## config.mk

```make
export PLATFORM = ihp-sg13g2
export DESIGN_NAME = serial_subtractor
export DESIGN_NICKNAME = d
export VERILOG_FILES = /design/src/rtl/serial_subtractor.sv
export SDC_FILE = /design/constraint.sdc
export NUM_CORES = 1
export LEC_CHECK = 0
export CORE_ASPECT_RATIO = 1.1
export CORE_MARGIN = 24
export CORE_UTILIZATION = 35
export CTS_CLUSTER_DIAMETER = 120
export DETAILED_ROUTE_END_ITERATION = 12
export DONT_BUFFER_PORTS = 1
export PLACE_DENSITY = 0.53
export SYNTH_ARGS = -nofsm -noshare
export SYNTH_HDL_FRONTEND = slang
export SYNTH_SLANG_ARGS = --single-unit
```

## constraint.sdc

```tcl
create_clock -name clk -period 1.3 [get_ports clk]
set_clock_uncertainty 0.1 [all_clocks]
set_input_delay 0.065 -clock clk [delete_from_list [all_inputs] [get_ports clk]]
set_output_delay 0.065 -clock clk [all_outputs]
set_load 0.005 [all_outputs]
```

## src/rtl/serial_subtractor.sv

```systemverilog
// Bit-serial unsigned subtractor: one result bit per clock, LSB first.
// Diff/Borrow are loaded once per operation and held until the next completes.
module serial_subtractor #(
    parameter int WIDTH = 8
) (
    input  logic             clk,
    input  logic             rst_n,
    input  logic             start,
    input  logic [WIDTH-1:0] in1,
    input  logic [WIDTH-1:0] in2,
    output logic             busy,
    output logic             done,
    output logic [WIDTH-1:0] Diff,
    output logic             Borrow
);

    localparam int CW = $clog2(WIDTH + 1);
    localparam logic [CW-1:0] CNT_LAST = CW'(WIDTH - 1);

    typedef enum logic [1:0] {
        IDLE  = 2'd0,
        SHIFT = 2'd1,
        DONE  = 2'd2
    } state_t;

    state_t           state_r;
    logic [WIDTH-1:0] a_r;
    logic [WIDTH-1:0] b_r;
    logic [WIDTH-1:0] res_r;
    logic             br_r;
    logic [CW-1:0]    cnt_r;

    logic             d_s;
    logic             br_next_s;
    logic [WIDTH-1:0] res_next_s;

    function automatic logic diff_bit(input logic a0, input logic b0, input logic br);
        return a0 ^ b0 ^ br;
    endfunction

    function automatic logic borrow_bit(input logic a0, input logic b0, input logic br);
        return (~a0 & b0) | (~(a0 ^ b0) & br);
    endfunction

    // Full-adder-style borrow cell on the current operand LSBs
    always_comb begin
        d_s        = diff_bit(a_r[0], b_r[0], br_r);
        br_next_s  = borrow_bit(a_r[0], b_r[0], br_r);
        res_next_s = WIDTH'({d_s, res_r} >> 1);
    end

    // Control FSM with datapath and registered status/result outputs
    always_ff @(posedge clk) begin
        if (!rst_n) begin
            state_r <= IDLE;
            a_r     <= '0;
            b_r     <= '0;
            res_r   <= '0;
            br_r    <= 1'b0;
            cnt_r   <= '0;
            busy    <= 1'b0;
            done    <= 1'b0;
            Diff    <= '0;
            Borrow  <= 1'b0;
        end else begin
            case (state_r)
                IDLE: begin
                    if (start) begin
                        a_r     <= in1;
                        b_r     <= in2;
                        br_r    <= 1'b0;
                        cnt_r   <= '0;
                        state_r <= SHIFT;
                        busy    <= 1'b1;
                    end else begin
                        state_r <= IDLE;
                    end
                end
                SHIFT: begin
                    res_r <= res_next_s;
                    a_r   <= a_r >> 1;
                    b_r   <= b_r >> 1;
                    br_r  <= br_next_s;
                    cnt_r <= cnt_r + CW'(1);
                    // Last bit: publish the result in the same edge that enters DONE
                    if (cnt_r == CNT_LAST) begin
                        state_r <= DONE;
                        busy    <= 1'b0;
                        done    <= 1'b1;
                        Diff    <= res_next_s;
                        Borrow  <= br_next_s;
                    end else begin
                        state_r <= SHIFT;
                    end
                end
                DONE: begin
                    state_r <= IDLE;
                    done    <= 1'b0;
                end
                default: begin
                    state_r <= IDLE;
                    busy    <= 1'b0;
                    done    <= 1'b0;
                end
            endcase
        end
    end

endmodule

```

; Word level (Yosys, flattened, before mapping)
; Index checks and enable logic that the tools add are counted.
[word_totals]
rom_bits = 0
out_inout_bits = 11
wordCells = 47
ram_bits = 0
latch_bits = 0
input_bits = 19
regBits = 42
mem_count = 0
[op_classes]
n_lt_le_gt_ge = 0
reduce_logical = 6
n_eq_ne = 5
mux = 16
multipliers = 0
add_sub_neg = 1
div_mod_pow = 0
shift = 0
bitwise_logic = 9
[op_table]
columns = operator, n
row1 = 8-bit case mux with 2 select lines, 2
row2 = 8-bit 2-to-1 mux, 2
row3 = 4-bit case mux with 2 select lines, 1
row4 = 2-bit AND reduction, 3
row5 = 1-bit 2-to-1 mux, 5
row6 = "4-bit by 1-bit adder with 4-bit output, second input constant", 1
row7 = "4-bit by 3-bit == test with 1-bit output, second input constant", 1
row8 = 4-bit 2-to-1 mux, 1
row9 = "2-bit != test, second input constant", 2
row10 = 1-bit inverter, 4
row11 = 1-bit case mux with 2 select lines, 2
row12 = 2-bit case mux with 2 select lines, 1
row13 = 1-bit case mux with 3 select lines, 1
row14 = 3-bit AND reduction, 1
row15 = 1-bit bitwise AND, 2
row16 = "2-bit by 1-bit == test with 1-bit output, second input constant", 1
row17 = "2-bit == test, second input constant", 1
row18 = 2-bit zero test, 1
row19 = 2-bit 2-to-1 mux, 1
row20 = 2-bit nonzero test, 1
row21 = 1-bit XOR, 2
row22 = 1-bit bitwise OR, 1

; Longest topological paths before layout
; Gate-level depths: netlist (run 1).
[logic_depth]
ltp_word = 5
mapped_depth = 6
depth_no_buf = 4

; Worst setup path after synthesis (run 1)
; No wires, ideal clock.
[synth_path]
path_type = reg-to-reg
start = register state_r[1]
end = register Diff[2]
path_stages_with_launch = 6
required_time_ns = 1.074
arrival_ns = 0.766
setup_time_ns = 0.126
slack_ns = 0.307
path_buffers = 1
period_less_slack_ns = 0.993
path_cell_list = dfrbpq_1 nand2b_2 nor3_2 buf_8 nand2b_1 a21oi_1
[synth_between]
elab_chain_cells = 2
[synth_lines]
columns = item, line
row1 = from (decl), 26  ; state_t state_r;
row2 = from (signal assigned), 55  ; state_r <= IDLE;
row3 = from (signal assigned), 73  ; state_r <= SHIFT;
row4 = from (signal assigned), 76  ; state_r <= IDLE;
row5 = 2-bit by 1-bit == test with 1-bit output, 66  ; case (state_r)
row6 = 2-bit AND reduction (no source line), --
row7 = to (signal assigned), 90  ; Diff <= res_next_s;
row8 = to (decl), 13  ; output logic [WIDTH-1:0] Diff,
; Every way passes these cells.
; A chain may end at the register's enable or synchronous reset.

; Worst setup path after layout (run 1)
[layout_path]
start = register state_r[1]
end = register Diff[4]
; The elaborated chain is that of the path after synthesis.

==> metrics.yaml, run 1 <==
outcome:
  outcome: "finished, final reports clean"
final_layout:
  fin_util_pct: 44.0
  area_delta_synth_final_pct: 20.6
  layout_common_cells: "dfrbpq_1, tiehi, nor2_1"
  final-seq-area_sq_mm: 0.00201
  fill_cells: 594
  multi_input_area_sq_mm: 0.00140
  nets: 298
  antennaDiodeCount: 0
  drive_above_1_share_pct: 5.63
worst_setup_path:
  slowest_delay_ns: 0.24
  r2r_slack_ns: 0.11
  cp_slowest_cell: "dfrbpq_1"
  crit_arrival_ns: 1.19
  critPathTopFamily: "simple AND/OR/NAND/NOR gates"
  end_kind: "register"
  cp-start-kind: "register"
  crit_type: "register to register"
  cp.required_ns: 1.31
  crit_buf_inv: 1
  worstPathCellList: "nand2b_2 -> nor3_2 -> buf_1 -> nand2b_1 -> a21oi_1"
  worstPathMaxFanout: 8
yosys:
  synth_cell_types: 24
  synth_area_sq_mm: 0.00359
  yosys.area_share.simple_pct: 21.9
  ys_seq_elements: 41
  synth.area.mux_share_pct: 7.57
  synth_comb_area_leader: "simple AND/OR/NAND/NOR gates"
  synth-xor-area-share_pct: 1.21
  seq_area_frac_synth_pct: 55.9
  synth-compound-area-share_pct: 8.32
  ys_warn_count: 1
  syn_inst: 205
  avgSynthCellArea_sq_um: 17.5
flow_run:
  drv_cap: 0
global_route:
  gr-total-overflow: 0
  grt_pass1_wl_mm: 9.35
  gr-usage-all-layers_pct: 3.76
  grt_pass1_vias: 1544
  grt_max_degree: 9
  antenna_found_initial: 0
sta:
  rsz0062_at_grt: "no"
  setup_viol: 0
  slew_viol_final: 0
  timing.final.crit_period_ns: 1.19
  tns_ns: 0
  hold_viol: 0
  fanout_violations: 0
  fin_crit_sh_pct: 91.2
  slew_headroom_pct: 89.7
  fmax_mhz: 844
  tightest_slew_ns: 0.257
die:
  io_pins: 30
  num_rows: 27
  die-area_sq_mm: 0.0223
  start_util_pct: 36.5
  core_sq_mm: 0.00985
  die_w_um: 145
  die_h_um: 154
  tap_cells: 0
hold_path:
  hp-class: "input pin to register"
detailed_routing:
  routedWlPerCell_um: 20.7
  first_iter_violations: 91
  drt-pass1-iter-count: 4
  drtAntennaViolNets: 0
  wl_mm: 5.87
  vias_per_cell: 5.02
  vias: 1427
  drc: 0
clock_tree:
  clkTransAtPathRegs_ns: 0.04
  cts_setup_buffers: 0
  cts_resized: 0
  ctsLongestPathBuffers: 2
  root_buffer: "buf_4"
  cts_tree: "done"
  cts_sinks: 41
  clk_latency_ns: 0.23
  htree_levels: 3
  numCtsBuffers: 9
  cts_hold_buffers: 18
pwr:
  power_density_mw_per_mm2: 588
  power.leakage_nw: 363
  peakVddDrop_mv: 3.80
  power_mw: 2.55
placement:
  hpwl_mm: 4.39
  gp_congestion: 0.472
  place.port_buffers: 0
## routing by layer
metal	routed length (um)	part of all wire, %	global-route usage (%)
Metal3	2560	44	5.73
Metal4	42	0.72	0
Metal2	3260	56	9.83
Metal5	0	0	0
## cells in the mapped netlist
cell type	n	area [sq um]
a21o_1	2	25.4
a21oi_1	19	172
a21oi_2	1	14.5
a221oi_1	1	14.5
a22oi_1	5	54.2
and2_1	4	36.3
buf_1	6	43.5
buf_2	3	27.2
buf_4	1	14.5
buf_8	3	70.8
dfrbpq_1	41	2010
inv_1	4	21.8
mux2_1	15	272
nand2_1	25	181
nand2b_1	10	90.7
nand2b_2	1	14.5
nand3_1	1	9.07
nor2_1	39	283
nor2b_1	2	18.1
nor3_1	15	136
nor3_2	1	16.3
o21ai_1	2	18.1
tiehi	1	7.26
xnor2_1	3	43.5
## final timing paths
path,depth (start not counted),end,start
max,5,Diff[4],state_r[1]
min,4,b_r[0],start
max reg2reg,5,Diff[4],state_r[1]
min reg2reg,2,Diff[0],res_r[1]
## cells by family after synthesis
| kind of cell | after synthesis |
|---|---|
| and+or+nand+nor | 98 |
| DFF | 41 |
| AOI/OAI and AO/OA | 30 |
| buffers and inverters | 17 |
| muxes | 15 |
| xor gates and xnor gates | 3 |
| other | 1 |
## cell type report
cell class / count / share of cell area, %
Clock buffer: 9 / 3.01
Clock inverter: 7 / 0.879
Inverter: 4 / 0.502
Multi-Input combinational cell: 146 / 32.3
Sequential cell: 41 / 46.3
Tie cell: 41 / 6.86
Timing Repair Buffer: 36 / 10.1
## sequential cells by signal, indices dropped and copies added, names as in the netlist
register / cells
b_r: 8
busy: 1
state_r: 2
br_r: 1
cnt_r: 4
Diff: 8
done: 1
a_r: 8
Borrow: 1
res_r: 7
## worst min-delay path: stages
cell	delay, ns
o21ai_1	0.06
buf_2	0.12
nor2_1	0.08
nor3_1	0.04
## power by group
group / internal, mW / switching (mW) / total [mW]
clock: 0.270 / 0.300 / 0.571
combinational: 0.0990 / 0.0934 / 0.192
sequential: 1.76 / 0.0213 / 1.78
total: 2.13 / 0.415 / 2.55
## through the flow
| stage | setup WS [ns] | instance area (sq um) | hold slack [ns] | instances |
|---|---|---|---|---|
| 6_report | 0.115 | 4330 | 0.0699 | 284 |
| 3_5_place_dp | 0.126 | 3870 | 0.0588 | 250 |
| 5_1_grt | 0.0109 | 4330 | 0.0599 | 284 |
| 3_3_place_gp | 0.178 | 3870 | 0.0588 | 250 |
| 4_1_cts | 0.115 | 4330 | 0.0605 | 284 |
| 2_1_floorplan | 0.307 | 3880 | 0.0467 | 245 |
(Power assumes the default switching activity.)
==> run 2, diff against run 1 <==
==> constraint.sdc (replaced) <==
create_clock -name clk -period 1.3 [get_ports clk]
set_clock_uncertainty 0.1 [all_clocks]
set_input_delay 0 -clock clk [delete_from_list [all_inputs] [get_ports clk]]
set_output_delay 0 -clock clk [all_outputs]
set_load 0.005 [all_outputs]
==> run 2 against run 1 <==
  * Clock power about the same
  * Sequential power about the same
  * Critical path depth unchanged
  * Power about the same
  * Global-route usage about the same
  * Fmax increased by 0.14%
  * Die area unchanged
  * Combinational power increased by 3%
  * Core utilization increased by 0.31 points
  * Largest power group unchanged
  * Setup slack improved by 0.0017 ns
==> metrics.yaml, run 2 (synthesis results as in run 1) <==
placement:
  hpwl_mm: 4.39  # unchanged
  place.port_buffers: 0  # unchanged
  gp_congestion: 0.472  # unchanged
  placed_area_sq_mm: 0.00387  # unchanged
worst_setup_path:
  slowest_delay_ns: 0.24  # about the same
  cp.required_ns: 1.31  # about the same
  cp_slowest_cell: "dfrbpq_1"  # unchanged
  crit_type: "register to register"  # unchanged
  worstPathMaxFanout: 8  # unchanged
  end_kind: "register"  # unchanged
  ff2ff_path_depth: 5  # unchanged
  cp.depth: 5  # unchanged
  crit_arrival_ns: 1.19  # about the same
  cp-start-kind: "register"  # unchanged
  critPathTopFamily: "simple AND/OR/NAND/NOR gates"  # unchanged
  crit_buf_inv: 1  # unchanged
  worstPathCellList: "nand2b_2 -> nor3_2 -> buf_1 -> nand2b_1 -> a21oi_1"  # unchanged
outcome:
  outcome: "finished, final reports clean"  # unchanged
pwr:
  peakVddDrop_mv: 3.80  # about the same
  power.leakage_nw: 362  # was 363 nW
  power_density_mw_per_mm2: 584  # was 588 mW/mm^2
final_layout:
  antennaDiodeCount: 0  # unchanged
  drive_above_1_share_pct: 5.57  # was 5.63%
  design_area_sq_mm: 0.00437  # was 0.00433 sq mm
  reg.largest.list: "Diff x8, a_r x8, b_r x8"  # unchanged
  nets: 301  # was 298
  layout_common_cells: "dfrbpq_1, tiehi, nor2_1"  # unchanged
  area_delta_synth_final_pct: 21.5  # was 20.6%
global_route:
  metal3_usage_pct: 5.68  # was 5.73%
  grt_max_degree: 9  # unchanged
  grt-busiest-layer: "Metal2"  # unchanged
  grt_pass1_vias: 1552  # was 1544
  use_metal2_pct: 9.81  # was 9.83%
  gr-usage-all-layers_pct: 3.74  # was 3.76%
  grt_pass1_wl_mm: 9.32  # was 9.35 mm
  antenna_found_initial: 0  # unchanged
  use_metal4_pct: 0  # unchanged
  gr-total-overflow: 0  # unchanged
sta:
  tightest_slew_ns: 0.262  # was 0.257 ns
  setup_viol: 0  # unchanged
  timing.final.crit_period_ns: 1.18  # was 1.19 ns
  slew_viol_final: 0  # unchanged
  hold_viol: 0  # unchanged
  fin_crit_sh_pct: 91.0  # was 91.2%
  fanout_violations: 0  # unchanged
  tns_ns: 0  # unchanged
  rsz0062_at_grt: "no"  # unchanged
  fmax_mhz: 845  # was 844 MHz
  slew_headroom_pct: 89.6  # was 89.7%
die:
  tap_cells: 0  # unchanged
  die_h_um: 154  # unchanged
  core_sq_mm: 0.00985  # unchanged
  num_rows: 27  # unchanged
  start_util_pct: 36.5  # unchanged
  die-area_sq_mm: 0.0223  # unchanged
  die_w_um: 145  # unchanged
  io_pins: 30  # unchanged
flow_run:
  drv_cap: 0  # unchanged
hold_path:
  hp-class: "input pin to register"  # unchanged
  hold_depth: 3  # was 4
clock_tree:
  numCtsBuffers: 9  # unchanged
  ctsLongestPathBuffers: 2  # unchanged
  root_buffer: "buf_4"  # unchanged
  cts_tree: "done"  # unchanged
  htree_levels: 3  # unchanged
  clk_latency_ns: 0.23  # about the same
  cts_resized: 0  # unchanged
  clkTransAtPathRegs_ns: 0.05  # was 0.04 ns
  cts_sinks: 41  # unchanged
detailed_routing:
  wl_mm: 5.85  # was 5.87 mm
  drtAntennaViolNets: 0  # unchanged
  first_iter_violations: 75  # was 91
  vias: 1444  # was 1427
  vias_per_cell: 5.03  # was 5.02
  drt-pass1-iter-count: 4  # unchanged
  drc: 0  # unchanged
  routedWlPerCell_um: 20.4  # was 20.7 um
## run 2: cell count changes in the layout (fill, tap and decap cells not counted), sizes merged
| cell | change |
|---|---|
| dlygate4sd3 | +1 |
| buf | +2 |
## run 2: final cells by class
class | count | area [sq um]
fillers | 592 | 5480
tie cells | 41 | 298
clock buffers | 9 | 131
repair buffers | 39 | 468
multi-input cells | 146 | 1400
clock inverters | 7 | 38.1
inverters | 4 | 21.8
flip-flops and latches | 41 | 2010
## run 2: power by group
part | internal (mW) | total, mW | switching, mW
clock network | 0.270 | 0.568 | 0.297
registers | 1.76 | 1.78 | 0.0212
logic | 0.102 | 0.197 | 0.0946
total | 2.14 | 2.55 | 0.413
## run 2: final timing paths
| path | start | end | slack (ns) |
|---|---|---|---|
| setup reg to reg | state_r[1] | Diff[4] | 0.12 |
| hold / removal | in1[7] | a_r[7] | 0.17 |
| setup / recovery | state_r[1] | Diff[4] | 0.12 |
| hold reg to reg | res_r[1] | Diff[0] | 0.20 |
## run 2: per-stage QoR
step / utilization, % / hold WS, ns / power [mW] / worst slack (ns) / instances
after floorplan: - / -0.0183 / 1.93 / 0.307 / 245
after global placement: 39.3 / -0.00620 / 1.96 / 0.178 / 250
after detailed placement: 39.3 / -0.00625 / 1.96 / 0.126 / 250
after CTS: 44.2 / 0.155 / 2.58 / 0.0231 / 285
after global routing: 44.3 / 0.168 / 2.66 / 0.0111 / 287
final: 44.3 / 0.174 / 2.55 / 0.117 / 287
## run 2: worst reg2reg max path: cells and delay by family, from the launching register on
kind	cells	stage delay, ns
AND/OR/NAND/NOR	3	0.49
flip-flops	1	0.24
buffers and inverters	1	0.19
AO/OA/AOI/OAI	1	0.06
## run 2: per-layer routing
layer | wire length, um | vias up
Metal1 | - | 833
Metal2 | 3210 | 601
Metal3 | 2560 | 10
Metal4 | 69 | 0
Metal5 | 0 | -
## run 2: what timing repair did
item	CTS	global route
setup buffers	0	2
hold buffers	19	0
setup endpoints to repair	0	1
endpoints found under the hold margin	27	0
==> run 3, diff against run 2 <==
- clock period: 1.3 -> 1.45 ns (I/O delays scaled with it)
==> run 3 against run 2 <==
  * Count of clock-buffer cells in the layout stayed put
  * Non-clock buffer count decreased by 1
  * Combinational power decreased by 11%
  * Clock power is 11% lower
  * Fmax fell by 8.7%
  * Worst hold slack improved by 0.027 ns
  * Sequential share of layout area is the same
  * First-iteration DRC count rose by 17%
  * Via count rose by 2.1%
  * Power decreased by 10%
  * Flip-flop and latch count unchanged
  * Final cell count is 0.35% lower
  * Largest cell class unchanged
  * Highest routed layer unchanged
==> metrics.yaml, run 3 (synthesis results as in run 1) <==
detailed_routing:
  wl_metal2_mm: 3.30  # was 3.21 mm
  wl_metal4_um: 76  # was 69 um
  drc: 0  # unchanged
  vias: 1474  # was 1444
  wl_mm: 5.93  # was 5.85 mm
  routedWlPerCell_um: 20.7  # was 20.4 um
  drt-pass1-iter-count: 4  # unchanged
  drtAntennaViolNets: 0  # unchanged
  vias_per_cell: 5.15  # was 5.03
  first_iter_violations: 88  # was 75
  metal3_length_mm: 2.55  # was 2.56 mm
worst_setup_path:
  end_kind: "register"  # unchanged
  crit_type: "register to register"  # unchanged
  cp.required_ns: 1.46  # was 1.31 ns
  crit_arrival_ns: 1.30  # was 1.19 ns
  worstPathMaxFanout: 8  # unchanged
  cp-start-kind: "register"  # unchanged
final_layout:
  nets: 300  # was 301
  antennaDiodeCount: 0  # unchanged
  final_cells: 286  # was 287
  reg.largest.list: "Diff x8, a_r x8, b_r x8"  # unchanged
  drive_above_1_share_pct: 4.55  # was 5.57%
  layout_common_cells: "dfrbpq_1, tiehi, nor2_1"  # unchanged
  area_delta_synth_final_pct: 21.5  # unchanged
  fill_cells: 624  # was 592
sta:
  tns_ns: 0  # unchanged
  slew_viol_final: 0  # unchanged
  setup_viol: 0  # unchanged
  rsz0062_at_grt: "no"  # unchanged
  timing.final.crit_period_ns: 1.30  # was 1.18 ns
  tightest_slew_ns: 0.223  # was 0.262 ns
  setup_ws_ns: 0.154  # was 0.117 ns
  fmax_mhz: 772  # was 845 MHz
  hold_viol: 0  # unchanged
  slew_headroom_pct: 91.1  # was 89.6%
  fanout_violations: 0  # unchanged
  fin_crit_sh_pct: 89.4  # was 91.0%
die:
  tap_cells: 0  # unchanged
  die-area_sq_mm: 0.0223  # unchanged
  core_sq_mm: 0.00985  # unchanged
  die_h_um: 154  # unchanged
  die_w_um: 145  # unchanged
  start_util_pct: 36.5  # unchanged
  num_rows: 27  # unchanged
  io_pins: 30  # unchanged
clock_tree:
  clkTransAtPathRegs_ns: 0.05  # about the same
  root_buffer: "buf_4"  # unchanged
  ctsLongestPathBuffers: 2  # unchanged
  cts_sinks: 41  # unchanged
  htree_levels: 3  # unchanged
  clk_latency_ns: 0.23  # about the same
  numCtsBuffers: 9  # unchanged
  cts_tree: "done"  # unchanged
global_route:
  grt_pass1_vias: 1627  # was 1552
  grt_max_degree: 9  # unchanged
  antenna_found_initial: 0  # unchanged
  gr-usage-all-layers_pct: 3.98  # was 3.74%
  grt_pass1_wl_mm: 9.96  # was 9.32 mm
  gr-total-overflow: 0  # unchanged
placement:
  place.port_buffers: 0  # unchanged
  gp_congestion: 0.472  # about the same
  hpwl_mm: 4.49  # was 4.39 mm
  placedCellCount: 249  # was 250
  pre_cts_ws_ns: 0.281  # was 0.126 ns
pwr:
  power.leakage_nw: 354  # was 362 nW
  power_density_mw_per_mm2: 523  # was 584 mW/mm^2
  peakVddDrop_mv: 2.25  # was 3.80 mV
hold_path:
  hp-class: "register to register"  # was input pin to register
flow_run:
  drv_cap: 0  # unchanged
outcome:
  outcome: "finished, final reports clean"  # unchanged
## run 3: cell count changes in the layout (fill, tap and decap cells not counted)
| cell | before | now |
|---|---|---|
| buf_2 | 3 | 1 |
| dlygate4sd3_1 | 19 | 21 |
| buf_4 | 10 | 9 |
## run 3: final timing paths
| kind | from | end | slack (ns) | cells past startpoint |
|---|---|---|---|---|
| worst min-delay path | res_r[1] | Diff[0] | 0.20 | 2 |
| worst max register to register | state_r[1] | b_r[7] | 0.15 | 6 |
| worst max-delay path | state_r[1] | b_r[7] | 0.15 | 6 |
| worst min register to register | res_r[1] | Diff[0] | 0.20 | 2 |
## run 3: final cells by class
type | count | area [sq um] | share of cell area [%]
Sequential cell | 41 | 2010 | 46.0
Multi-Input combinational cell | 146 | 1400 | 32.1
Timing Repair Buffer | 38 | 468 | 10.7
Tie cell | 41 | 298 | 6.82
Clock buffer | 9 | 131 | 2.99
Clock inverter | 7 | 38.1 | 0.873
Inverter | 4 | 21.8 | 0.499
## run 3: power by group
part	internal, mW	total [mW]	switching, mW
Combinational	0.0914	0.175	0.0834
Sequential	1.58	1.60	0.0198
Clock	0.242	0.508	0.265
## run 3: metal layers
metal	global-route usage, %	vias up	part of all wire [%]
Metal1	-	831	-
Metal2	10.3	639	56
Metal3	6.09	4	43
Metal4	0	0	1.3
Metal5	0	-	0
## run 3: per-stage QoR
stage	util [%]	total power, mW	instance area, sq um	hold slack (ns)
global placement	39.1	1.76	3850	-0.00599
finish	44.3	2.28	4370	0.201
global route	44.3	2.38	4370	0.200
detailed placement	39.1	1.76	3850	-0.00530
CTS	44.1	2.31	4350	0.0302
floorplan	-	1.73	3880	-0.0183
## run 3: critical path, cell delays in order (launching register included)
cell and delay, ns:
dfrbpq_1 0.25, inv_1 0.08, o21ai_1 0.06, buf_2 0.15, a22oi_1 0.08, dlygate4sd3_1 0.40, nor2_1 0.05
## run 3: timing repair
item,in CTS,in global routing
setup endpoints to repair,0,2
endpoints found under the hold margin,21,2
gates resized for setup,0,1
hold buffers,20,1
setup buffers,0,0
